Note: the PDK is modified. The flow below ran on ASAP7 with modified .lib files, in which the cells' delays, pin capacitances and power were randomly rescaled. The results are therefore not those of the original ASAP7. The other PDK files (.lef, .gds, wire RC) are unchanged.

<file path="src/rtl/fetch_ctrl_if.sv">
// fetch_ctrl_if: bundles the program-counter sequencer's start/done handshake,
// instruction-memory port and decoder control lines.
//   master : the sequencer (drives instr_addr, instr_out, instr_valid, busy,
//            done, overrun, cycle_count)
//   slave  : surrounding top level / memory / decoder (drives start,
//            start_addr, instr_in, stall, branch_en, branch_rel,
//            branch_target, halt_req)
interface fetch_ctrl_if #(
  parameter int rom_size    = 512,
  parameter int instr_width = 9
);
  localparam int AW = $clog2(rom_size) + 1;

  logic                   start;
  logic [AW-1:0]          start_addr;
  logic [instr_width-1:0] instr_in;
  logic                   stall;
  logic                   branch_en;
  logic                   branch_rel;
  logic [AW-1:0]          branch_target;
  logic                   halt_req;
  logic [AW-1:0]          instr_addr;
  logic [instr_width-1:0] instr_out;
  logic                   instr_valid;
  logic                   busy;
  logic                   done;
  logic                   overrun;
  logic [15:0]            cycle_count;

  modport master (
    input  start, start_addr, instr_in, stall, branch_en, branch_rel,
           branch_target, halt_req,
    output instr_addr, instr_out, instr_valid, busy, done, overrun,
           cycle_count
  );

  modport slave (
    output start, start_addr, instr_in, stall, branch_en, branch_rel,
           branch_target, halt_req,
    input  instr_addr, instr_out, instr_valid, busy, done, overrun,
           cycle_count
  );
endinterface

</file>
<file path="src/rtl/fetch_ctrl.sv">
// fetch_ctrl: program-counter sequencer for the instruction memory.
// Holds the PC (presented directly as instr_addr), advances it every RUN
// cycle, and applies stalls, branches (absolute or PC-relative) and halts
// from the decoder. Leaving the ROM address range stops execution with a
// sticky overrun flag.
//   clk   : single clock, rising edge
//   reset : asynchronous, active-high
//   bus   : fetch_ctrl_if.master (start/start_addr, instr_in/instr_out,
//           instr_valid, decoder controls, busy/done/overrun/cycle_count)
module fetch_ctrl #(
  parameter int rom_size    = 512,
  parameter int instr_width = 9
) (
  input  logic         clk,
  input  logic         reset,
  fetch_ctrl_if.master bus
);
  localparam int AW = $clog2(rom_size) + 1;
  localparam logic [AW-1:0] LAST_ADDR = AW'(rom_size - 1);

  typedef enum logic [1:0] {IDLE, RUN, HALT} state_t;

  state_t        state_p0, state_nxt;
  logic [AW-1:0] pc_p0, pc_nxt;
  logic          overrun_p0, overrun_nxt;
  logic          done_p0, done_nxt;
  logic [15:0]   cnt_p0, cnt_nxt;
  logic [AW-1:0] branch_dest;

  function automatic logic [15:0] sat_inc(input logic [15:0] v);
    return (v == 16'hFFFF) ? v : v + 16'd1;
  endfunction

  // Relative targets are signed offsets; the sum wraps modulo 2^AW.
  function automatic logic [AW-1:0] calc_dest(input logic [AW-1:0] pc,
                                               input logic [AW-1:0] tgt,
                                               input logic          rel);
    logic signed [AW-1:0] off;
    logic signed [AW-1:0] sum;
    off = signed'(tgt);
    sum = signed'(pc) + off;
    return rel ? unsigned'(sum) : tgt;
  endfunction

  // State register
  always_ff @(posedge clk or posedge reset) begin
    if (reset) state_p0 <= IDLE;
    else       state_p0 <= state_nxt;
  end

  // PC, flags and counter registers
  always_ff @(posedge clk or posedge reset) begin
    if (reset) begin
      pc_p0      <= '0;
      overrun_p0 <= 1'b0;
      done_p0    <= 1'b0;
      cnt_p0     <= '0;
    end else begin
      pc_p0      <= pc_nxt;
      overrun_p0 <= overrun_nxt;
      done_p0    <= done_nxt;
      cnt_p0     <= cnt_nxt;
    end
  end

  assign branch_dest = calc_dest(pc_p0, bus.branch_target, bus.branch_rel);

  // Next-state and next-datapath logic
  always_comb begin
    state_nxt   = state_p0;
    pc_nxt      = pc_p0;
    overrun_nxt = overrun_p0;
    cnt_nxt     = cnt_p0;
    done_nxt    = 1'b0;
    case (state_p0)
      IDLE, HALT: begin
        if (bus.start) begin
          pc_nxt  = bus.start_addr;
          cnt_nxt = '0;
          if (bus.start_addr <= LAST_ADDR) begin
            state_nxt   = RUN;
            overrun_nxt = 1'b0;
          end else begin
            // Out-of-range start: report completion immediately.
            state_nxt   = HALT;
            overrun_nxt = 1'b1;
            done_nxt    = 1'b1;
          end
        end
      end
      RUN: begin
        cnt_nxt = sat_inc(cnt_p0);
        if (bus.stall) begin
          // Stall dominates every other decoder request.
        end else if (bus.halt_req) begin
          state_nxt = HALT;
          done_nxt  = 1'b1;
        end else if (bus.branch_en) begin
          if (branch_dest <= LAST_ADDR) begin
            pc_nxt = branch_dest;
          end else begin
            state_nxt   = HALT;
            overrun_nxt = 1'b1;
            done_nxt    = 1'b1;
          end
        end else if (pc_p0 == LAST_ADDR) begin
          state_nxt   = HALT;
          overrun_nxt = 1'b1;
          done_nxt    = 1'b1;
        end else begin
          pc_nxt = pc_p0 + 1'b1;
        end
      end
      default: state_nxt = IDLE;
    endcase
  end

  // Outputs
  always_comb begin
    bus.instr_addr  = pc_p0;
    bus.instr_valid = (state_p0 == RUN);
    bus.busy        = (state_p0 == RUN);
    bus.instr_out   = (state_p0 == RUN) ? bus.instr_in : {instr_width{1'b0}};
    bus.done        = done_p0;
    bus.overrun     = overrun_p0;
    bus.cycle_count = cnt_p0;
  end
endmodule

</file>
<file path="src/flat_wrapper.sv">
// flat-port wrapper written by rule: the top's interface ports become plain ports
module fetch_ctrl_flat 
#(
  parameter int rom_size    = 512,
  parameter int instr_width = 9
)
  (clk, reset, bus_start, bus_start_addr, bus_instr_in, bus_stall, bus_branch_en, bus_branch_rel, bus_branch_target, bus_halt_req, bus_instr_addr, bus_instr_out, bus_instr_valid, bus_busy, bus_done, bus_overrun, bus_cycle_count);
  fetch_ctrl_if #(.rom_size(rom_size), .instr_width(instr_width)) bus_i ();
  input  logic clk;
  input  logic reset;
  input wire logic [$bits(bus_i.start)-1:0] bus_start;
  input wire logic [$bits(bus_i.start_addr)-1:0] bus_start_addr;
  input wire logic [$bits(bus_i.instr_in)-1:0] bus_instr_in;
  input wire logic [$bits(bus_i.stall)-1:0] bus_stall;
  input wire logic [$bits(bus_i.branch_en)-1:0] bus_branch_en;
  input wire logic [$bits(bus_i.branch_rel)-1:0] bus_branch_rel;
  input wire logic [$bits(bus_i.branch_target)-1:0] bus_branch_target;
  input wire logic [$bits(bus_i.halt_req)-1:0] bus_halt_req;
  output wire logic [$bits(bus_i.instr_addr)-1:0] bus_instr_addr;
  output wire logic [$bits(bus_i.instr_out)-1:0] bus_instr_out;
  output wire logic [$bits(bus_i.instr_valid)-1:0] bus_instr_valid;
  output wire logic [$bits(bus_i.busy)-1:0] bus_busy;
  output wire logic [$bits(bus_i.done)-1:0] bus_done;
  output wire logic [$bits(bus_i.overrun)-1:0] bus_overrun;
  output wire logic [$bits(bus_i.cycle_count)-1:0] bus_cycle_count;
  assign bus_i.start = bus_start;
  assign bus_i.start_addr = bus_start_addr;
  assign bus_i.instr_in = bus_instr_in;
  assign bus_i.stall = bus_stall;
  assign bus_i.branch_en = bus_branch_en;
  assign bus_i.branch_rel = bus_branch_rel;
  assign bus_i.branch_target = bus_branch_target;
  assign bus_i.halt_req = bus_halt_req;
  assign bus_instr_addr = bus_i.instr_addr;
  assign bus_instr_out = bus_i.instr_out;
  assign bus_instr_valid = bus_i.instr_valid;
  assign bus_busy = bus_i.busy;
  assign bus_done = bus_i.done;
  assign bus_overrun = bus_i.overrun;
  assign bus_cycle_count = bus_i.cycle_count;
  fetch_ctrl #(.rom_size(rom_size), .instr_width(instr_width)) u_core (.clk(clk), .reset(reset), .bus(bus_i));
endmodule
</file>
<file path="config.mk">
export PLATFORM = asap7
export DESIGN_NAME = fetch_ctrl_flat
export DESIGN_NICKNAME = d
export VERILOG_FILES = /design/src/rtl/fetch_ctrl_if.sv /design/src/rtl/fetch_ctrl.sv /design/src/flat_wrapper.sv
export SDC_FILE = /design/constraint.sdc
export NUM_CORES = 1
export LEC_CHECK = 0
export ABC_AREA = 1
export BC_NLDM_LIB_FILES = /design/modified/asap7sc7p5t_AO_RVT_FF_nldm_211120.lib /design/modified/asap7sc7p5t_INVBUF_RVT_FF_nldm_220122.lib /design/modified/asap7sc7p5t_OA_RVT_FF_nldm_211120.lib /design/modified/asap7sc7p5t_SIMPLE_RVT_FF_nldm_211120.lib /design/modified/asap7sc7p5t_SEQ_RVT_FF_nldm_220123.lib
export BUFFER_PORTS_ARGS = -buffer_cell BUFx4_ASAP7_75t_R
export CAP_MARGIN = 40
export CORE_UTILIZATION = 60
export CORNER = BC
export DETAILED_ROUTE_END_ITERATION = 12
export GPL_ROUTABILITY_DRIVEN = 0
export PLACE_DENSITY = 0.86
export SYNTH_ARGS = -nofsm -noshare
export SYNTH_HDL_FRONTEND = slang
export SYNTH_SLANG_ARGS = --single-unit
</file>
<file path="constraint.sdc">
# times in ps, capacitances in fF
create_clock -name clk -period 340 [get_ports clk]
set_input_delay 17 -clock clk [delete_from_list [all_inputs] [get_ports clk]]
set_output_delay 17 -clock clk [all_outputs]
set_load 1 [all_outputs]
</file>
<file path="asap7_excerpts/config.mk">
# Excerpt of asap7/config.mk
# The design's config.mk overrides what is set with ?=.
export DONT_USE_CELLS          = *x1p*_ASAP7* *xp*_ASAP7*
export DONT_USE_CELLS          += SDF* ICG*
export PLACE_DENSITY ?= 0.60
export MIN_ROUTING_LAYER       ?= M2
export MIN_CLK_ROUTING_LAYER   ?= M4
export MAX_ROUTING_LAYER       ?= M7
</file>
<file path="asap7_excerpts/tech.lef">
# Excerpt of asap7/lef/asap7_tech_1x_201209.lef
LAYER M1
  TYPE ROUTING ;
  DIRECTION VERTICAL ;
  PITCH 0.036 ;
  WIDTH 0.018 ;
END M1
LAYER M2
  TYPE ROUTING ;
  DIRECTION HORIZONTAL ;
  WIDTH 0.018 ;
  PITCH 0.045 0.036 ;
END M2
LAYER M3
  TYPE ROUTING ;
  DIRECTION VERTICAL ;
  PITCH 0.036 ;
  WIDTH 0.018 ;
END M3
LAYER M4
  TYPE ROUTING ;
  DIRECTION HORIZONTAL ;
  PITCH 0.048 ;
  WIDTH 0.024 ;
END M4
LAYER M5
  TYPE ROUTING ;
  DIRECTION VERTICAL ;
  PITCH 0.048 ;
  WIDTH 0.024 ;
END M5
LAYER M6
  TYPE ROUTING ;
  DIRECTION HORIZONTAL ;
  PITCH 0.064 ;
  WIDTH 0.032 ;
END M6
LAYER M7
  TYPE ROUTING ;
  DIRECTION VERTICAL ;
  PITCH 0.064 ;
  WIDTH 0.032 ;
  TYPE ROUTING ;
  DIRECTION VERTICAL ;
END M7
# Excerpt of asap7/lef/asap7sc7p5t_28_R_1x_220121a.lef
SITE asap7sc7p5t
  CLASS CORE ;
  SIZE 0.054 BY 0.270 ;
END asap7sc7p5t
</file>
<file path="asap7_excerpts/setRC.tcl">
# Excerpt of asap7/setRC.tcl
# kohm/um and fF/um, for estimates until the routed wires are extracted.
set_layer_rc -layer M2 -resistance 4.62311E-02 -capacitance 1.84542E-01
set_layer_rc -layer M3 -resistance 3.63251E-02 -capacitance 1.53955E-01
set_layer_rc -layer M4 -resistance 2.03083E-02 -capacitance 1.89434E-01
set_layer_rc -layer M5 -resistance 1.93005E-02 -capacitance 1.71593E-01
set_layer_rc -layer M6 -resistance 1.18619E-02 -capacitance 1.76146E-01
set_layer_rc -layer M7 -resistance 1.25311E-02 -capacitance 1.47030E-01
set_wire_rc -signal -resistance 3.23151E-02 -capacitance 1.73323E-01
set_wire_rc -clock -resistance 5.13971E-02 -capacitance 1.44549E-01
</file>
<file path="asap7_excerpts/modified/cells.lib">
/* modified .lib (not the original values) */
/* An excerpt, not the whole library; the values are the modified ones that the flow read. It holds,
   for a selection of cell families, the type with the most instances after synthesis (run 1). It
   also covers part of the worst setup path after layout (run 1). Some of that path's arcs have
   their delay table, with only the index points near the path's slews and loads. The other tables
   are samples, cut to their first index points. Units and nominal conditions, the same in each
   file, are given once. Other cells, attributes and tables are omitted. */
/* /design/modified/asap7sc7p5t_AO_RVT_FF_nldm_211120.lib (modified) */
library (asap7sc7p5t_AO_RVT_FF_nldm_211120) {
  delay_model : table_lookup;
  capacitive_load_unit (1,ff);
  leakage_power_unit : "1pW";
  time_unit : "1ps";
  voltage_unit : "1V";
  input_threshold_pct_fall : 50;
  input_threshold_pct_rise : 50;
  nom_voltage : 0.77;
  output_threshold_pct_fall : 50;
  output_threshold_pct_rise : 50;
  slew_lower_threshold_pct_fall : 10;
  slew_lower_threshold_pct_rise : 10;
  slew_upper_threshold_pct_fall : 90;
  slew_upper_threshold_pct_rise : 90;
  lu_table_template (delay_template_7x7_x1) {
    variable_1 : input_net_transition;
    variable_2 : total_output_net_capacitance;
  }
  cell (AO21x1_ASAP7_75t_R) {
    area : 0.08748;
    leakage_power () {
      value : 183.714;
    }
    pin (Y) {
      direction : output;
      function : "(A1 * A2) + (B)";
      timing () {
        related_pin : "A1";
        timing_sense : positive_unate;
        timing_type : combinational;
        cell_rise (delay_template_7x7_x1) {
          index_1 ("5, 10");
          index_2 ("0.72, 1.44, 2.88");
          values ( \
            "6.64497, 7.87082, 10.0665", \
            "7.11812, 8.34597, 10.5387" \
          );
        }
      }
    }
    pin (A1) {
      direction : input;
      capacitance : 0.830811;
    }
    pin (A2) {
      direction : input;
      capacitance : 0.849792;
    }
    pin (B) {
      direction : input;
      capacitance : 0.85018;
    }
  }
}
/* /design/modified/asap7sc7p5t_INVBUF_RVT_FF_nldm_220122.lib (modified) */
library (asap7sc7p5t_INVBUF_RVT_FF_nldm_211120) {
  lu_table_template (delay_template_7x7_x1) {
    variable_1 : input_net_transition;
    variable_2 : total_output_net_capacitance;
  }
  cell (BUFx2_ASAP7_75t_R) {
    area : 0.0729;
    leakage_power () {
      value : 241.801;
    }
    pin (Y) {
      direction : output;
      function : "A";
    }
    pin (A) {
      direction : input;
      capacitance : 0.582812;
    }
  }
  cell (BUFx3_ASAP7_75t_R) {
    area : 0.08748;
    pin (Y) {
      direction : output;
      function : "A";
      timing () {
        related_pin : "A";
        timing_sense : positive_unate;
        timing_type : combinational;
        cell_rise (delay_template_7x7_x1) {
          index_1 ("10, 20");
          index_2 ("23.04, 46.08, 92.16");
          values ( \
            "23.944, 38.6246, 67.9333", \
            "25.881, 40.5728, 69.8779" \
          );
        }
      }
    }
    pin (A) {
      direction : input;
      capacitance : 0.700448;
    }
  }
  cell (INVx1_ASAP7_75t_R) {
    area : 0.04374;
    leakage_power () {
      value : 58.0568;
    }
    pin (Y) {
      direction : output;
      function : "!A";
      timing () {
        related_pin : "A";
        timing_sense : negative_unate;
        timing_type : combinational;
        cell_rise (delay_template_7x7_x1) {
          index_1 ("20, 40, 80, 160");
          index_2 ("0.72, 1.44, 2.88, 5.76, 11.52");
          values ( \
            "4.77749, 6.35503, 8.84087, 13.0228, 21.2914", \
            "6.37043, 8.46241, 11.7924, 16.8347, 25.2344", \
            "8.56235, 11.4346, 15.8736, 22.6618, 32.8314", \
            "11.7551, 15.5679, 21.4823, 30.7448, 44.3282" \
          );
        }
      }
    }
    pin (A) {
      direction : input;
      capacitance : 0.64953;
    }
  }
}
/* /design/modified/asap7sc7p5t_OA_RVT_FF_nldm_211120.lib (modified) */
library (asap7sc7p5t_OA_RVT_FF_nldm_211120) {
  lu_table_template (delay_template_7x7_x1) {
    variable_1 : input_net_transition;
    variable_2 : total_output_net_capacitance;
  }
  power_lut_template (power_template_7x7_x1) {
    variable_1 : input_transition_time;
    variable_2 : total_output_net_capacitance;
  }
  cell (OAI21x1_ASAP7_75t_R) {
    area : 0.11664;
    leakage_power () {
      value : 158.424;
    }
    pin (Y) {
      direction : output;
      function : "(!A1 * !A2) + (!B)";
      timing () {
        related_pin : "A1";
        timing_sense : negative_unate;
        timing_type : combinational;
        cell_rise (delay_template_7x7_x1) {
          index_1 ("20, 40");
          index_2 ("0.72, 1.44");
          values ( \
            "6.17021, 7.40649", \
            "7.98085, 9.58892" \
          );
        }
      }
      internal_power () {
        related_pin : "B";
        when : "(!A1 * A2)";
        rise_power (power_template_7x7_x1) {
          index_1 ("5, 10, 20");
          index_2 ("0.72, 1.44, 2.88");
          values ( \
            "0.537997, 0.5484, 0.562868", \
            "0.525534, 0.531811, 0.545075", \
            "0.525683, 0.530447, 0.53541" \
          );
        }
      }
    }
    pin (A1) {
      direction : input;
      capacitance : 1.44988;
    }
    pin (A2) {
      direction : input;
      capacitance : 1.26234;
    }
    pin (B) {
      direction : input;
      capacitance : 1.6133;
    }
  }
}
/* /design/modified/asap7sc7p5t_SIMPLE_RVT_FF_nldm_211120.lib (modified) */
library (asap7sc7p5t_SIMPLE_RVT_FF_nldm_250407) {
  lu_table_template (delay_template_7x7) {
    variable_1 : input_net_transition;
    variable_2 : total_output_net_capacitance;
  }
  power_lut_template (power_template_7x7) {
    variable_1 : input_transition_time;
    variable_2 : total_output_net_capacitance;
  }
  cell (AND3x1_ASAP7_75t_R) {
    area : 0.08748;
    cell_leakage_power : 144.44;
    leakage_power () {
      value : 144.44;
    }
    pin (Y) {
      direction : output;
      function : "(A * B * C)";
      timing () {
        related_pin : "A";
        timing_sense : positive_unate;
        timing_type : combinational;
        cell_rise (delay_template_7x7) {
          index_1 ("5, 10, 20");
          index_2 ("0.72, 1.44");
          values ( \
            "8.49823, 9.87941", \
            "9.17573, 10.5492", \
            "10.5187, 11.8994" \
          );
        }
      }
    }
    pin (A) {
      direction : input;
      capacitance : 0.692521;
    }
    pin (B) {
      direction : input;
      capacitance : 0.649194;
    }
    pin (C) {
      direction : input;
      capacitance : 0.684142;
    }
  }
  cell (FAx1_ASAP7_75t_R) {
    area : 0.20412;
    cell_leakage_power : 350.486;
    leakage_power () {
      value : 350.486;
    }
    pin (CON) {
      direction : output;
      function : "(!A * !B) + (!A * !CI) + (!B * !CI)";
      timing () {
        related_pin : "A";
        timing_sense : negative_unate;
        timing_type : combinational;
        cell_rise (delay_template_7x7) {
          index_1 ("5, 10, 20");
          index_2 ("0.72, 1.44");
          values ( \
            "11.5178, 14.6173", \
            "12.6283, 15.7383", \
            "14.6598, 17.7696" \
          );
        }
      }
    }
    pin (SN) {
      direction : output;
      function : "(A * B * !CI) + (A * !B * CI) + (!A * B * CI) + (!A * !B * !CI)";
    }
    pin (A) {
      direction : input;
      capacitance : 2.20674;
    }
    pin (B) {
      direction : input;
      capacitance : 2.42134;
    }
    pin (CI) {
      direction : input;
      capacitance : 1.78339;
    }
  }
  cell (NAND2x1_ASAP7_75t_R) {
    area : 0.08748;
    cell_leakage_power : 148.967;
    leakage_power () {
      value : 148.967;
    }
    pin (Y) {
      direction : output;
      function : "(!A) + (!B)";
      timing () {
        related_pin : "A";
        timing_sense : negative_unate;
        timing_type : combinational;
        cell_rise (delay_template_7x7) {
          index_1 ("5, 10, 20");
          index_2 ("0.72, 1.44");
          values ( \
            "5.35091, 6.73247", \
            "6.48185, 7.87166", \
            "8.48307, 10.1367" \
          );
        }
      }
    }
    pin (A) {
      direction : input;
      capacitance : 1.1653;
    }
    pin (B) {
      direction : input;
      capacitance : 1.16699;
    }
  }
  cell (NOR2x1_ASAP7_75t_R) {
    area : 0.08748;
    cell_leakage_power : 126.609;
    leakage_power () {
      value : 126.609;
    }
    pin (Y) {
      direction : output;
      function : "(!A * !B)";
      timing () {
        related_pin : "A";
        timing_sense : negative_unate;
        timing_type : combinational;
        cell_fall (delay_template_7x7) {
          index_1 ("40, 80");
          index_2 ("11.52, 23.04, 46.08");
          values ( \
            "23.5501, 37.9938, 66.8077", \
            "30.1963, 45.0008, 73.8293" \
          );
        }
      }
      internal_power () {
        related_pin : "B";
        rise_power (power_template_7x7) {
          index_1 ("5, 10, 20");
          index_2 ("0.72, 1.44");
          values ( \
            "0.65271, 0.667794", \
            "0.635939, 0.648449", \
            "0.632976, 0.639323" \
          );
        }
      }
    }
    pin (A) {
      direction : input;
      capacitance : 1.3618;
    }
    pin (B) {
      direction : input;
      capacitance : 1.38024;
    }
  }
  cell (OR2x2_ASAP7_75t_R) {
    area : 0.08748;
    pin (Y) {
      direction : output;
      function : "(A) + (B)";
      timing () {
        related_pin : "B";
        timing_sense : positive_unate;
        timing_type : combinational;
        cell_fall (delay_template_7x7) {
          index_1 ("40, 80, 160");
          index_2 ("5.76, 11.52, 23.04");
          values ( \
            "19.8815, 24.4291, 32.8989", \
            "23.9704, 28.5478, 37.1213", \
            "29.7383, 34.4, 42.9095" \
          );
        }
      }
    }
    pin (A) {
      direction : input;
      capacitance : 0.516707;
    }
    pin (B) {
      direction : input;
      capacitance : 0.514838;
    }
  }
  cell (OR4x1_ASAP7_75t_R) {
    area : 0.10206;
    cell_leakage_power : 124.971;
    leakage_power () {
      value : 124.971;
    }
    pin (Y) {
      direction : output;
      function : "(A) + (B) + (C) + (D)";
    }
    pin (A) {
      direction : input;
      capacitance : 0.591237;
    }
    pin (B) {
      direction : input;
      capacitance : 0.552281;
    }
    pin (C) {
      direction : input;
      capacitance : 0.551101;
    }
    pin (D) {
      direction : input;
      capacitance : 0.567399;
    }
  }
  cell (TIEHIx1_ASAP7_75t_R) {
    area : 0.04374;
    cell_leakage_power : 2.28319;
    leakage_power () {
      value : 2.28319;
    }
    pin (H) {
      direction : output;
      function : "1";
    }
  }
  cell (XOR2x2_ASAP7_75t_R) {
    area : 0.16038;
    cell_leakage_power : 225.54;
    leakage_power () {
      value : 225.54;
    }
    pin (Y) {
      direction : output;
      function : "(A * !B) + (!A * B)";
      timing () {
        related_pin : "A";
        timing_sense : non_unate;
        timing_type : combinational;
        cell_rise (delay_template_7x7) {
          index_1 ("5, 10, 20");
          index_2 ("1.44, 2.88, 5.76");
          values ( \
            "18.3073, 20.3562, 23.8441", \
            "19.4702, 21.5224, 25.0095", \
            "21.4927, 23.5466, 27.0359" \
          );
        }
      }
    }
    pin (A) {
      direction : input;
      capacitance : 1.23482;
    }
    pin (B) {
      direction : input;
      capacitance : 1.34136;
    }
  }
}
/* /design/modified/asap7sc7p5t_SEQ_RVT_FF_nldm_220123.lib (modified) */
library (asap7sc7p5t_SEQ_RVT_FF_nldm_220123) {
  lu_table_template (delay_template_7x7) {
    variable_1 : input_net_transition;
    variable_2 : total_output_net_capacitance;
  }
  power_lut_template (passive_power_template_7x1) {
    variable_1 : input_transition_time;
  }
  cell (DFFASRHQNx1_ASAP7_75t_R) {
    area : 0.37908;
    leakage_power () {
      value : 436.637;
    }
    pin (QN) {
      direction : output;
      function : "IQN";
      timing () {
        related_pin : "CLK";
        timing_sense : non_unate;
        timing_type : rising_edge;
        cell_fall (delay_template_7x7) {
          index_1 ("10, 20");
          index_2 ("5.76, 11.52");
          values ( \
            "38.2304, 48.4837", \
            "40.0818, 50.3333" \
          );
        }
      }
    }
    pin (CLK) {
      direction : input;
      capacitance : 0.548436;
      internal_power () {
        when : "(!D * !RESETN * !SETN * !QN)";
        rise_power (passive_power_template_7x1) {
          index_1 ("5, 10");
          values ( \
            "0.4014, 0.395592" \
          );
        }
      }
    }
    pin (D) {
      direction : input;
      capacitance : 0.679538;
    }
    pin (RESETN) {
      direction : input;
      capacitance : 0.875171;
    }
    pin (SETN) {
      direction : input;
      capacitance : 1.26926;
    }
    ff (IQN,IQNN) {
      clear : "!SETN";
      clocked_on : "CLK";
      next_state : "!D";
      preset : "!RESETN";
    }
  }
}
</file>
(results with the modified .lib)
======== Cells and area after synthesis (run 1), for the excerpt's cell types ========
cells by type
  cell type         count  area (µm²)
  INVx1             68     2.974
  OAI21x1           47     5.482
  NOR2x1            38     3.324
  AO21x1            33     2.887
  DFFASRHQNx1       30     11.372
  AND3x1            19     1.662
  NAND2x1           13     1.137
  XOR2x2            12     1.925
  BUFx2             11     0.802
  BUFx3             3      0.262
  FAx1              2      0.408
  OR4x1             1      0.102
  OR2x2             1      0.087
  TIEHIx1           1      0.044
  other types (18)  86     10.279
  total             365    42.749

======== Cell delays on the worst setup path of the routed design (run 1) ========
Extracted parasitics: loads include the wires, and delays are computed at the effective capacitance, not at the whole load.
launch
  path kind ............................... register to register
  clock arrival at the launching flip-flop .. 26.7 ps
arc by arc
  cell type    pins     edges       wire delay to the input (ps)  input slew (ps)  output load (fF)  arc delay (ps)  arrival at the output (ps)
  DFFASRHQNx1  CLK->QN  rise->fall  0.0                           17.2             8.82              44.6            71.3
  INVx1        A->Y     fall->rise  0.5                           38.3             4.05              13.4            85.2
  NOR2x1       B->Y     rise->fall  0.3                           18.3             21.12             29.3            114.9
  INVx1        A->Y     fall->rise  1.8                           64.3             2.16              12.2            128.9
  BUFx3        A->Y     rise->rise  0.1                           15.4             36.33             29.6            158.5
  NOR2x1       A->Y     rise->fall  3.6                           60.9             14.17             29.8            192.0
  OR2x2        B->Y     fall->fall  1.0                           45.9             14.06             26.4            219.4
  OAI21x1      A1->Y    fall->rise  1.2                           26.1             0.71              6.7             227.3
at the end point
  arrival ................................. 227.3 ps
  data required time ...................... 357.8 ps
  setup slack ............................. 130.5 ps

(results with the modified .lib)
==> results.sh, run 1 <==
export IMPL_yosysSeqAreaShare_pct=26.6
export IMPL_path_delay_family="simple AND/OR/NAND/NOR gates"
export IMPL_critPathBufInv=3
export IMPL_clkLatencyLatePin_ps=27
export IMPL_cp_endpoint="u_core.bus.instr_addr[7]"
export IMPL_cts_clk_slew_worst_paths_ps=18
export IMPL_cp_cell_sequence="INVx1, NOR2x1, INVx1, BUFx3, NOR2x1, OR2x2, OAI21x1"
export IMPL_grt_pass1_wl_mm=1.39
export IMPL_synth_distinct_cells=32
export IMPL_wl_m2_um=287
export IMPL_drtIter0Drc=92
export IMPL_globalRouteTotalUtil_pct=9.61
export IMPL_syn_area_um2=42.7
export IMPL_yosys_warnings=1
export IMPL_cts_resized=0
export IMPL_path_depth=7
export IMPL_max_freq_mhz=4770
export IMPL_htreeDepth=2
export IMPL_layout_drive_gt1_share_pct=30.5
export IMPL_grt_max_degree=29
export IMPL_maxSlewViolCount=0
export IMPL_vias_per_cell=6.52
export IMPL_syn_avg_cell_area_um2=0.117
export IMPL_r2r_cells=7
export IMPL_first_global_vias=3136
export IMPL_setup_viol=0
export IMPL_cts_tree="built"
export IMPL_slowest_stage="DFFASRHQNx1"
export IMPL_end_kind="flop"
export IMPL_die_w_um=10.4
export IMPL_m4RoutedLength_um=74
export IMPL_antenna_cells=0
export IMPL_clock_sinks=30
export IMPL_min_path_type="input pin to flop"
export IMPL_peakVddDrop_mv=4.59
export IMPL_r2r_start="u_core.state_p0[1]"
export IMPL_dr_total_vias=3403
export IMPL_power_leakage_nw=63.1
export IMPL_ant_nets=0
export IMPL_postSynthCellCount=365
export IMPL_cp_start_kind="flop"
export IMPL_clk_path_buf_depth=2
export IMPL_io_pins=75
export IMPL_portBuffers=74
export IMPL_powerDensity_nw_per_um2=19100
export IMPL_tns_ps=0
export IMPL_rows=30
export IMPL_routed_top_layer="M5"
export IMPL_crit_required_ps=358
export IMPL_drc_errors=0
export IMPL_arrival_ps=227
export IMPL_min_period_ps=209
export IMPL_initial_core_util_pct=63.1
export IMPL_final_period_utilization_pct=61.6
export IMPL_status="completed"
export IMPL_cts_buffers=5
export IMPL_fin_nets=499
export IMPL_coreArea_um2=67.8
export IMPL_fin_util_pct=77.6
export IMPL_r2r_end="u_core.bus.instr_addr[7]"
export IMPL_crit_fanout=28
export IMPL_cts_root_buf="BUFx2"
export IMPL_drv_cap=0
export IMPL_max_stage_delay_ps=45
export IMPL_dp_hpwl_um=686
export IMPL_firstDrtPassIters=4
export IMPL_routed_wl_m3_um=434
export IMPL_whs_ps=1.48
export IMPL_rrSetupSlack_ps=131
export IMPL_wirelength_um=835
export IMPL_path_class="flop to flop"
export IMPL_die_area_um2=109
export IMPL_grt_overflow=0
export IMPL_area_growth_pct=23.1
export IMPL_fin_skew_ps=2.45
export IMPL_max_slew_margin_rel_pct=77.1
export IMPL_ys_seq_elements=30
export IMPL_rsz0062_at_grt="no"
export IMPL_hold_viol=0
export IMPL_worst_pin_slew_ps=73.2
export IMPL_dieHeight_um=10.4
export IMPL_routedWlPerCell_um=1.60
export IMPL_startpoint="u_core.state_p0[1]"
==> where the power goes <==
group | switching, mW | internal [mW] | leakage [nW]
clock network | 0.0534 | 0.0320 | 1.08
logic | 0.375 | 0.312 | 54.7
registers | 0.0575 | 0.177 | 7.37
total | 0.486 | 0.521 | 63.1
==> sequential cells by signal, summed over array words and instances (netlist names) <==
name and flops:
u_core.bus.overrun 1, u_core.bus.done 1, u_core.state_p0 2, u_core.bus.cycle_count 16, u_core.bus.instr_addr 10
==> final cells by class <==
| type | instances | area [um2] |
|---|---|---|
| flip-flops and latches | 30 | 11.4 |
| well taps | 60 | 1.75 |
| repair buffers | 80 | 8.25 |
| clock buffers | 6 | 0.481 |
| clock inverters | 2 | 0.175 |
| fillers | 363 | 15.2 |
| multi-input cells | 239 | 25.9 |
| inverters | 75 | 3.40 |
| tie cells | 30 | 1.31 |
==> synth_stat cells <==
cell | instances | area [um2]
AND3x4 | 2 | 0.408
XOR2x2 | 12 | 1.92
AND2x2 | 15 | 1.31
OAI21x1 | 47 | 5.48
INVx3 | 1 | 0.0729
BUFx3 | 3 | 0.262
AO32x1 | 3 | 0.350
BUFx2 | 11 | 0.802
DFFASRHQNx1 | 30 | 11.4
NOR2x2 | 2 | 0.292
INVx2 | 6 | 0.350
XNOR2x2 | 3 | 0.481
AO21x1 | 33 | 2.89
AND3x1 | 19 | 1.66
BUFx12f | 1 | 0.262
FAx1 | 2 | 0.408
AND2x4 | 1 | 0.146
AND4x1 | 2 | 0.204
NAND2x1 | 13 | 1.14
AO221x1 | 1 | 0.146
BUFx6f | 5 | 0.729
TIEHIx1 | 1 | 0.0437
OR4x1 | 1 | 0.102
NOR2x1 | 38 | 3.32
AND3x2 | 1 | 0.102
AOI21x1 | 16 | 1.87
OA21x2 | 8 | 0.816
OAI22x1 | 17 | 2.48
INVx1 | 68 | 2.97
OR2x2 | 1 | 0.0875
AOI22x1 | 1 | 0.146
AND4x2 | 1 | 0.117
==> worst min path at each step <==
stage	from	end	slack (ps)	cells after the start
detailed placement	u_core.bus.cycle_count[8]	u_core.bus.cycle_count[8]	23	1
global route	bus_start_addr[5]	u_core.bus.instr_addr[5]	0.5	3
global placement	u_core.bus.cycle_count[8]	u_core.bus.cycle_count[8]	24	1
finish	bus_start_addr[7]	u_core.bus.instr_addr[7]	1	3
floorplan	bus_start_addr[0]	u_core.bus.instr_addr[0]	17	2
CTS	bus_start_addr[2]	u_core.bus.instr_addr[2]	0.7	3
==> metrics by stage <==
step                      instances  total power, mW  cell area [um2]  setup slack [ps]
after detailed placement        510            0.925             51.7               133
final                           522             1.01             52.6               131
after global placement          509            0.916             51.4               137
after floorplan                 394            0.839             44.0               192
after global routing            522             1.04             52.6               121
after CTS                       520             1.01             52.5               130
==> what timing repair did <==
action,CTS,global route
setup buffers,0,0
hold buffers,2,2
endpoints found under the setup margin,0,0
endpoints found under the hold margin,6,2
==> placed cells by master, fill, tap and decap left out, types with 3 or more instances in the layout <==
| cell | Yosys | routed |
|---|---|---|
| BUFx4 | 0 | 74 |
| INVx1 | 68 | 68 |
| OAI21x1 | 47 | 47 |
| NOR2x1 | 38 | 38 |
| AO21x1 | 33 | 33 |
| DFFASRHQNx1 | 30 | 30 |
| TIEHIx1 | 1 | 30 |
| AND3x1 | 19 | 19 |
| OAI22x1 | 17 | 17 |
| AOI21x1 | 16 | 16 |
| AND2x2 | 15 | 15 |
| NAND2x1 | 13 | 13 |
| XOR2x2 | 12 | 12 |
| BUFx2 | 11 | 9 |
| OA21x2 | 8 | 8 |
| INVx2 | 6 | 6 |
| AO32x1 | 3 | 3 |
| XNOR2x2 | 3 | 3 |
==> cells by family (layout without fill, tap and decap cells) <==
logic type                 Yosys count  count (layout)  synth area share, %
AOI/OAI and AO/OA                  126             126                 33.2
xor gates and xnor gates            15              15                 5.63
adders and majority gates            2               2                0.955
buffers and inverters               95             163                 12.8
DFF                                 30              30                 26.6
other                                1              30                0.102
and+or+nand+nor                     96              96                 20.8
==> worst register-to-register path, delay by kind of cell (launching register included) <==
family | cells | stage delay, ps
flops | 1 | 45
buf+inv | 3 | 58
compound gates | 1 | 8
simple gates | 3 | 90
==> layer usage <==
metal  vias to the layer above  track usage [%]
M4                          59             2.46
M1                        1338                -
M3                         214             20.0
M5                           0             3.59
M6                           0                0
M7                           -                0
M2                        1792             20.8
(Power assumes the default switching activity.)
==> inputs of run 2 (changes only) <==
--- a/config.mk
+++ b/config.mk
@@ -9,11 +9,11 @@
 export BC_NLDM_LIB_FILES = /design/modified/asap7sc7p5t_AO_RVT_FF_nldm_211120.lib /design/modified/asap7sc7p5t_INVBUF_RVT_FF_nldm_220122.lib /design/modified/asap7sc7p5t_OA_RVT_FF_nldm_211120.lib /design/modified/asap7sc7p5t_SIMPLE_RVT_FF_nldm_211120.lib /design/modified/asap7sc7p5t_SEQ_RVT_FF_nldm_220123.lib
 export BUFFER_PORTS_ARGS = -buffer_cell BUFx4_ASAP7_75t_R
 export CAP_MARGIN = 40
-export CORE_UTILIZATION = 60
+export CORE_UTILIZATION = 51
 export CORNER = BC
 export DETAILED_ROUTE_END_ITERATION = 12
 export GPL_ROUTABILITY_DRIVEN = 0
-export PLACE_DENSITY = 0.86
+export PLACE_DENSITY = 0.78
 export SYNTH_ARGS = -nofsm -noshare
 export SYNTH_HDL_FRONTEND = slang
 export SYNTH_SLANG_ARGS = --single-unit
==> constraint.sdc (replaced) <==
# times in ps, capacitances in fF
create_clock -name clk -period 186 [get_ports clk]
set_input_delay 9.3 -clock clk [delete_from_list [all_inputs] [get_ports clk]]
set_output_delay 9.3 -clock clk [all_outputs]
set_load 1 [all_outputs]
(results with the modified .lib)
==> results.sh, run 2 (synthesis results as in run 1) <==
export IMPL_final_period_utilization_pct=87.0
export IMPL_drc_errors=0
export IMPL_r2r_end="u_core.bus.instr_addr[8]"
export IMPL_routed_wl_m3_um=442
export IMPL_placed_area_um2=52.2
export IMPL_p_switching_uw=886
export IMPL_cp_start_kind="flop"
export IMPL_grt_pass1_wl_mm=1.48
export IMPL_r2r_cells=12
export IMPL_power_leakage_nw=65.4
export IMPL_cts_root_buf="BUFx2"
export IMPL_p_total_mw=1.86
export IMPL_first_global_vias=3396
export IMPL_globalRouteTotalUtil_pct=9.04
export IMPL_dieHeight_um=11.2
export IMPL_drv_cap=0
export IMPL_arrival_ps=179
export IMPL_die_area_um2=124
export IMPL_dp_hpwl_um=702
export IMPL_postLayoutSetupSlackWorst_ps=24.2
export IMPL_max_freq_mhz=6180
export IMPL_hold_viol=0
export IMPL_dr_total_vias=3480
export IMPL_wirelength_um=876
export IMPL_worst_pin_slew_ps=72.4
export IMPL_rsz0062_at_grt="no"
export IMPL_m4RoutedLength_um=77
export IMPL_startpoint="u_core.bus.instr_addr[1]"
export IMPL_htreeDepth=2
export IMPL_crit_required_ps=203
export IMPL_wl_m2_um=313
export IMPL_min_from="bus_branch_rel"
export IMPL_largest_reg_flops=16
export IMPL_fin_skew_ps=2.59
export IMPL_clk_path_buf_depth=2
export IMPL_area_growth_pct=26.1
export IMPL_p_int_uw=973
export IMPL_final_common_cell="BUFx4"
export IMPL_cts_setup_buffers=0
export IMPL_path_common_cell="OAI21x1"
export IMPL_max_slew_margin_rel_pct=77.4
export IMPL_min_path_cells=4
export IMPL_status="completed"
export IMPL_maxSlewViolCount=0
export IMPL_powerDensity_nw_per_um2=34500
export IMPL_end_kind="flop"
export IMPL_clkLatencyLatePin_ps=27
export IMPL_initial_core_util_pct=52.6
export IMPL_hold_buffers=15
export IMPL_cts_tree="built"
export IMPL_min_period_ps=162
export IMPL_portBuffers=74
export IMPL_layout_drive_gt1_share_pct=32.7
export IMPL_tns_ps=0
export IMPL_grt_overflow=0
export IMPL_rows=33
export IMPL_grt_max_degree=29
export IMPL_die_w_um=11.2
export IMPL_cts_clk_slew_worst_paths_ps=17
export IMPL_cts_buffers=5
export IMPL_min_path_type="input pin to flop"
export IMPL_whs_ps=1.12
export IMPL_fin_nets=514
export IMPL_crit_fanout=10
export IMPL_dp_cells=520
export IMPL_peakVddDrop_mv=11.1
export IMPL_stdcell_count=543
export IMPL_r2r_start="u_core.bus.instr_addr[1]"
export IMPL_ant_nets=0
export IMPL_vias_per_cell=6.41
export IMPL_cp_cell_sequence="INVx2, OAI22x1, OAI21x1, AOI21x1, OAI21x1, NOR2x1, INVx1, AOI21x1, NOR2x2, NOR2x1, OR2x2, OAI21x1"
export IMPL_swShare_pct=47.7
export IMPL_path_class="flop to flop"
export IMPL_comb_power_share_pct=69.1
export IMPL_whs_endpoint="u_core.bus.instr_addr[7]"
export IMPL_pre_cts_ws_ps=27.8
export IMPL_firstDrtPassIters=4
export IMPL_antenna_cells=0
export IMPL_final_cell_mix="BUFx4 (74), INVx1 (68), OAI21x1 (47)"
export IMPL_fin_util_pct=66.3
export IMPL_coreArea_um2=81.3
export IMPL_io_pins=75
export IMPL_slowest_stage="DFFASRHQNx1"
export IMPL_clock_sinks=30
export IMPL_p_clk_share_pct=8.4
export IMPL_power_frac_seq_pct=22.6
export IMPL_setup_viol=0
export IMPL_cts_resized=0
export IMPL_max_stage_delay_ps=46
export IMPL_drtIter0Drc=65
export IMPL_routedWlPerCell_um=1.61
export IMPL_final_cell_area_um2=53.9
export IMPL_rrSetupSlack_ps=24
[run 2: cell types whose count changed in the layout (fill, tap and decap cells not counted), sizes merged]
cell,delta
INV,-1
BUF,+16
[run 2: routing by layer]
layer | vias to the layer above | share of wire, % | global-route usage, %
M7 | - | 0 | 0
M6 | 0 | 0 | 0
M5 | 0 | 4.9 | 3.12
M4 | 56 | 8.8 | 2.42
M3 | 202 | 50 | 18.8
M2 | 1854 | 36 | 19.5
M1 | 1368 | - | -
[run 2: worst max-delay path: cells and delay by family, from the launching register on]
family / cells / cell delay [ps]
AND/OR/NAND/NOR: 4 / 38
flip-flops: 1 / 46
buffers and inverters: 2 / 18
AO/OA/AOI/OAI: 6 / 45
[run 2: layout make-up]
class	count	area [um2]
clock buffers	7	0.554
clock inverters	1	0.0729
fillers	490	27.4
inverters	75	3.40
multi-input cells	239	25.9
flip-flops and latches	30	11.4
well taps	66	1.92
tie cells	30	1.31
repair buffers	95	9.40
[run 2: power by group through the flow]
| stage | clock, mW | sequential, mW | combinational, mW |
|---|---|---|---|
| 2_1_floorplan | 0 | 0.385 | 1.15 |
| 3_3_place_gp | 0 | 0.424 | 1.26 |
| 3_5_place_dp | 0 | 0.427 | 1.28 |
| 4_1_cts | 0.155 | 0.420 | 1.29 |
| 5_1_grt | 0.162 | 0.424 | 1.34 |
| 6_report | 0.155 | 0.420 | 1.28 |
[run 2: worst max path at each step]
stage	to	slack, ps	depth (start not counted)
2_1_floorplan	u_core.bus.instr_addr[5]	38	11
3_3_place_gp	u_core.bus.cycle_count[3]	30	8
3_5_place_dp	u_core.bus.cycle_count[3]	28	8
4_1_cts	u_core.bus.cycle_count[2]	25	8
5_1_grt	u_core.bus.instr_addr[8]	19	12
6_report	u_core.bus.instr_addr[8]	24	12
==> inputs of run 3 (changes only) <==
--- a/config.mk
+++ b/config.mk
@@ -7,13 +7,13 @@
 export LEC_CHECK = 0
 export ABC_AREA = 1
 export BC_NLDM_LIB_FILES = /design/modified/asap7sc7p5t_AO_RVT_FF_nldm_211120.lib /design/modified/asap7sc7p5t_INVBUF_RVT_FF_nldm_220122.lib /design/modified/asap7sc7p5t_OA_RVT_FF_nldm_211120.lib /design/modified/asap7sc7p5t_SIMPLE_RVT_FF_nldm_211120.lib /design/modified/asap7sc7p5t_SEQ_RVT_FF_nldm_220123.lib
-export BUFFER_PORTS_ARGS = -buffer_cell BUFx4_ASAP7_75t_R
 export CAP_MARGIN = 40
-export CORE_UTILIZATION = 51
+export CORE_UTILIZATION = 58
 export CORNER = BC
 export DETAILED_ROUTE_END_ITERATION = 12
+export DONT_BUFFER_PORTS = 1
 export GPL_ROUTABILITY_DRIVEN = 0
-export PLACE_DENSITY = 0.78
+export PLACE_DENSITY = 0.77
 export SYNTH_ARGS = -nofsm -noshare
 export SYNTH_HDL_FRONTEND = slang
 export SYNTH_SLANG_ARGS = --single-unit
(results with the modified .lib)
==> results.sh, run 3 (synthesis results as in run 1) <==
export IMPL_status="completed"
export IMPL_cp_start_kind="flop"
export IMPL_area_growth_pct=13.9
export IMPL_final_cell_mix="INVx1 (68), BUFx2 (53), OAI21x1 (47)"
export IMPL_drtIter0Drc=70
export IMPL_clk_path_buf_depth=2
export IMPL_dieHeight_um=10.6
export IMPL_coreArea_um2=71.4
export IMPL_min_period_ps=174
export IMPL_ant_nets=0
export IMPL_fin_util_pct=68.2
export IMPL_initial_core_util_pct=59.9
export IMPL_first_global_vias=3181
export IMPL_cts_setup_buffers=0
export IMPL_r2r_start="u_core.bus.instr_addr[1]"
export IMPL_largest_reg_flops=16
export IMPL_power_leakage_nw=52.3
export IMPL_portBuffers=0
export IMPL_r2r_cells=16
export IMPL_path_common_cell="OAI21x1"
export IMPL_wl_m2_um=285
export IMPL_globalRouteTotalUtil_pct=9.71
export IMPL_antenna_cells=0
export IMPL_peakVddDrop_mv=8.84
export IMPL_m4RoutedLength_um=98
export IMPL_fin_nets=473
export IMPL_min_path_cells=5
export IMPL_dp_hpwl_um=656
export IMPL_layout_drive_gt1_share_pct=26.4
export IMPL_end_kind="flop"
export IMPL_final_period_utilization_pct=93.8
export IMPL_tns_ps=0
export IMPL_grt_overflow=0
export IMPL_r2r_end="u_core.bus.instr_addr[8]"
export IMPL_maxSlewViolCount=0
export IMPL_grt_max_degree=29
export IMPL_die_w_um=10.6
export IMPL_cts_clk_slew_worst_paths_ps=19
export IMPL_hold_viol=0
export IMPL_min_path_type="input pin to flop"
export IMPL_arrival_ps=193
export IMPL_worst_pin_slew_ps=76.9
export IMPL_critPathBufInv=5
export IMPL_clkLatencyLatePin_ps=27
export IMPL_routed_wl_m3_um=417
export IMPL_wirelength_um=855
export IMPL_cts_tree="built"
export IMPL_slowest_stage="DFFASRHQNx1"
export IMPL_routed_top_layer="M5"
export IMPL_whs_endpoint="u_core.bus.done"
export IMPL_dr_total_vias=3319
export IMPL_routedWlPerCell_um=1.72
export IMPL_crit_fanout=6
export IMPL_die_area_um2=112
export IMPL_nFillCells=421
export IMPL_htreeDepth=2
export IMPL_p_total_mw=1.79
export IMPL_seq_area_um2=11.4
export IMPL_setup_viol=0
export IMPL_cp_cell_sequence="INVx2, OAI22x1, OAI21x1, FAx1, INVx1, AND2x2, OAI22x1, NOR2x1, OAI21x1, AND2x2, OAI21x1, INVx1, OAI22x1, BUFx2, OAI21x1, BUFx2"
export IMPL_path_class="flop to flop"
export IMPL_max_slew_margin_rel_pct=76.0
export IMPL_rrSetupSlack_ps=12
export IMPL_min_from="bus_stall"
export IMPL_whs_ps=0.904
export IMPL_multi_input_area_um2=25.9
export IMPL_vias_per_cell=6.66
export IMPL_drc_errors=0
export IMPL_grt_pass1_wl_mm=1.42
export IMPL_io_pins=75
export IMPL_path_delay_family="flip-flops"
export IMPL_crit_required_ps=204
export IMPL_max_stage_delay_ps=45
export IMPL_rows=31
export IMPL_powerDensity_nw_per_um2=36900
export IMPL_final_common_cell="INVx1"
export IMPL_firstDrtPassIters=3
export IMPL_clock_sinks=30
export IMPL_drv_cap=0
export IMPL_fin_skew_ps=3.12
export IMPL_cts_buffers=5
export IMPL_rsz0062_at_grt="no"
export IMPL_cts_root_buf="BUFx2"
export IMPL_max_freq_mhz=5730
-- run 3: cell types whose count changed in the layout (fill, tap and decap cells not counted) --
cell | before | now
BUFx2 | 21 | 53
BUFx4 | 74 | 0
INVx3 | 2 | 1
INVx4 | 0 | 2
-- run 3: tightest hold or removal path: cells and delay by family --
| kind | cells | cell delay (ps) |
|---|---|---|
| AOI/OAI and AO/OA | 1 | 4 |
| buffers and inverters | 4 | 23 |
-- run 3: cell type report --
type	count	area share, %
Inverter	75	6.98
Tap cell	62	3.71
Tie cell	30	2.70
Multi-Input combinational cell	239	53.2
Clock inverter	2	0.359
Timing Repair Buffer	54	8.75
Clock buffer	6	0.988
Sequential cell	30	23.4
-- run 3: worst max path at each step --
stage,startpoint,slack [ps],end,cells after the start
after floorplan,u_core.bus.instr_addr[1],38,u_core.bus.instr_addr[5],11
after global placement,u_core.bus.instr_addr[1],30,u_core.bus.instr_addr[2],12
after detailed placement,u_core.bus.instr_addr[1],28,u_core.bus.instr_addr[0],12
after CTS,u_core.bus.instr_addr[1],14,u_core.bus.instr_addr[8],16
after global routing,u_core.bus.instr_addr[1],7,u_core.bus.instr_addr[8],16
final,u_core.bus.instr_addr[1],12,u_core.bus.instr_addr[8],16
-- run 3: repair_timing --
item                                   in CTS  in global routing
gates resized for setup                     0                  0
hold buffers                               48                  0
endpoints found under the hold margin      45                  0
-- run 3: metal layers --
layer / GRT usage (%) / vias up
M1: - / 1286
M2: 19.9 / 1765
M3: 20.2 / 213
M4: 3.59 / 55
M5: 3.62 / 0
M6: 0 / 0
M7: 0 / -
-- run 3: power by group --
part / internal, mW / switching, mW / total (mW)
Clock: 0.0587 / 0.101 / 0.160
Combinational: 0.524 / 0.691 / 1.22
Sequential: 0.323 / 0.0959 / 0.419
-- run 3: metrics by stage --
step                cell area [um2]  setup WS [ps]  std cells
finish                         48.7           11.6        498
global route                   48.7           6.79        498
CTS                            48.7           13.5        498
detailed placement             44.5           28.0        442
global placement               44.2           29.9        441
floorplan                      44.0           37.6        394
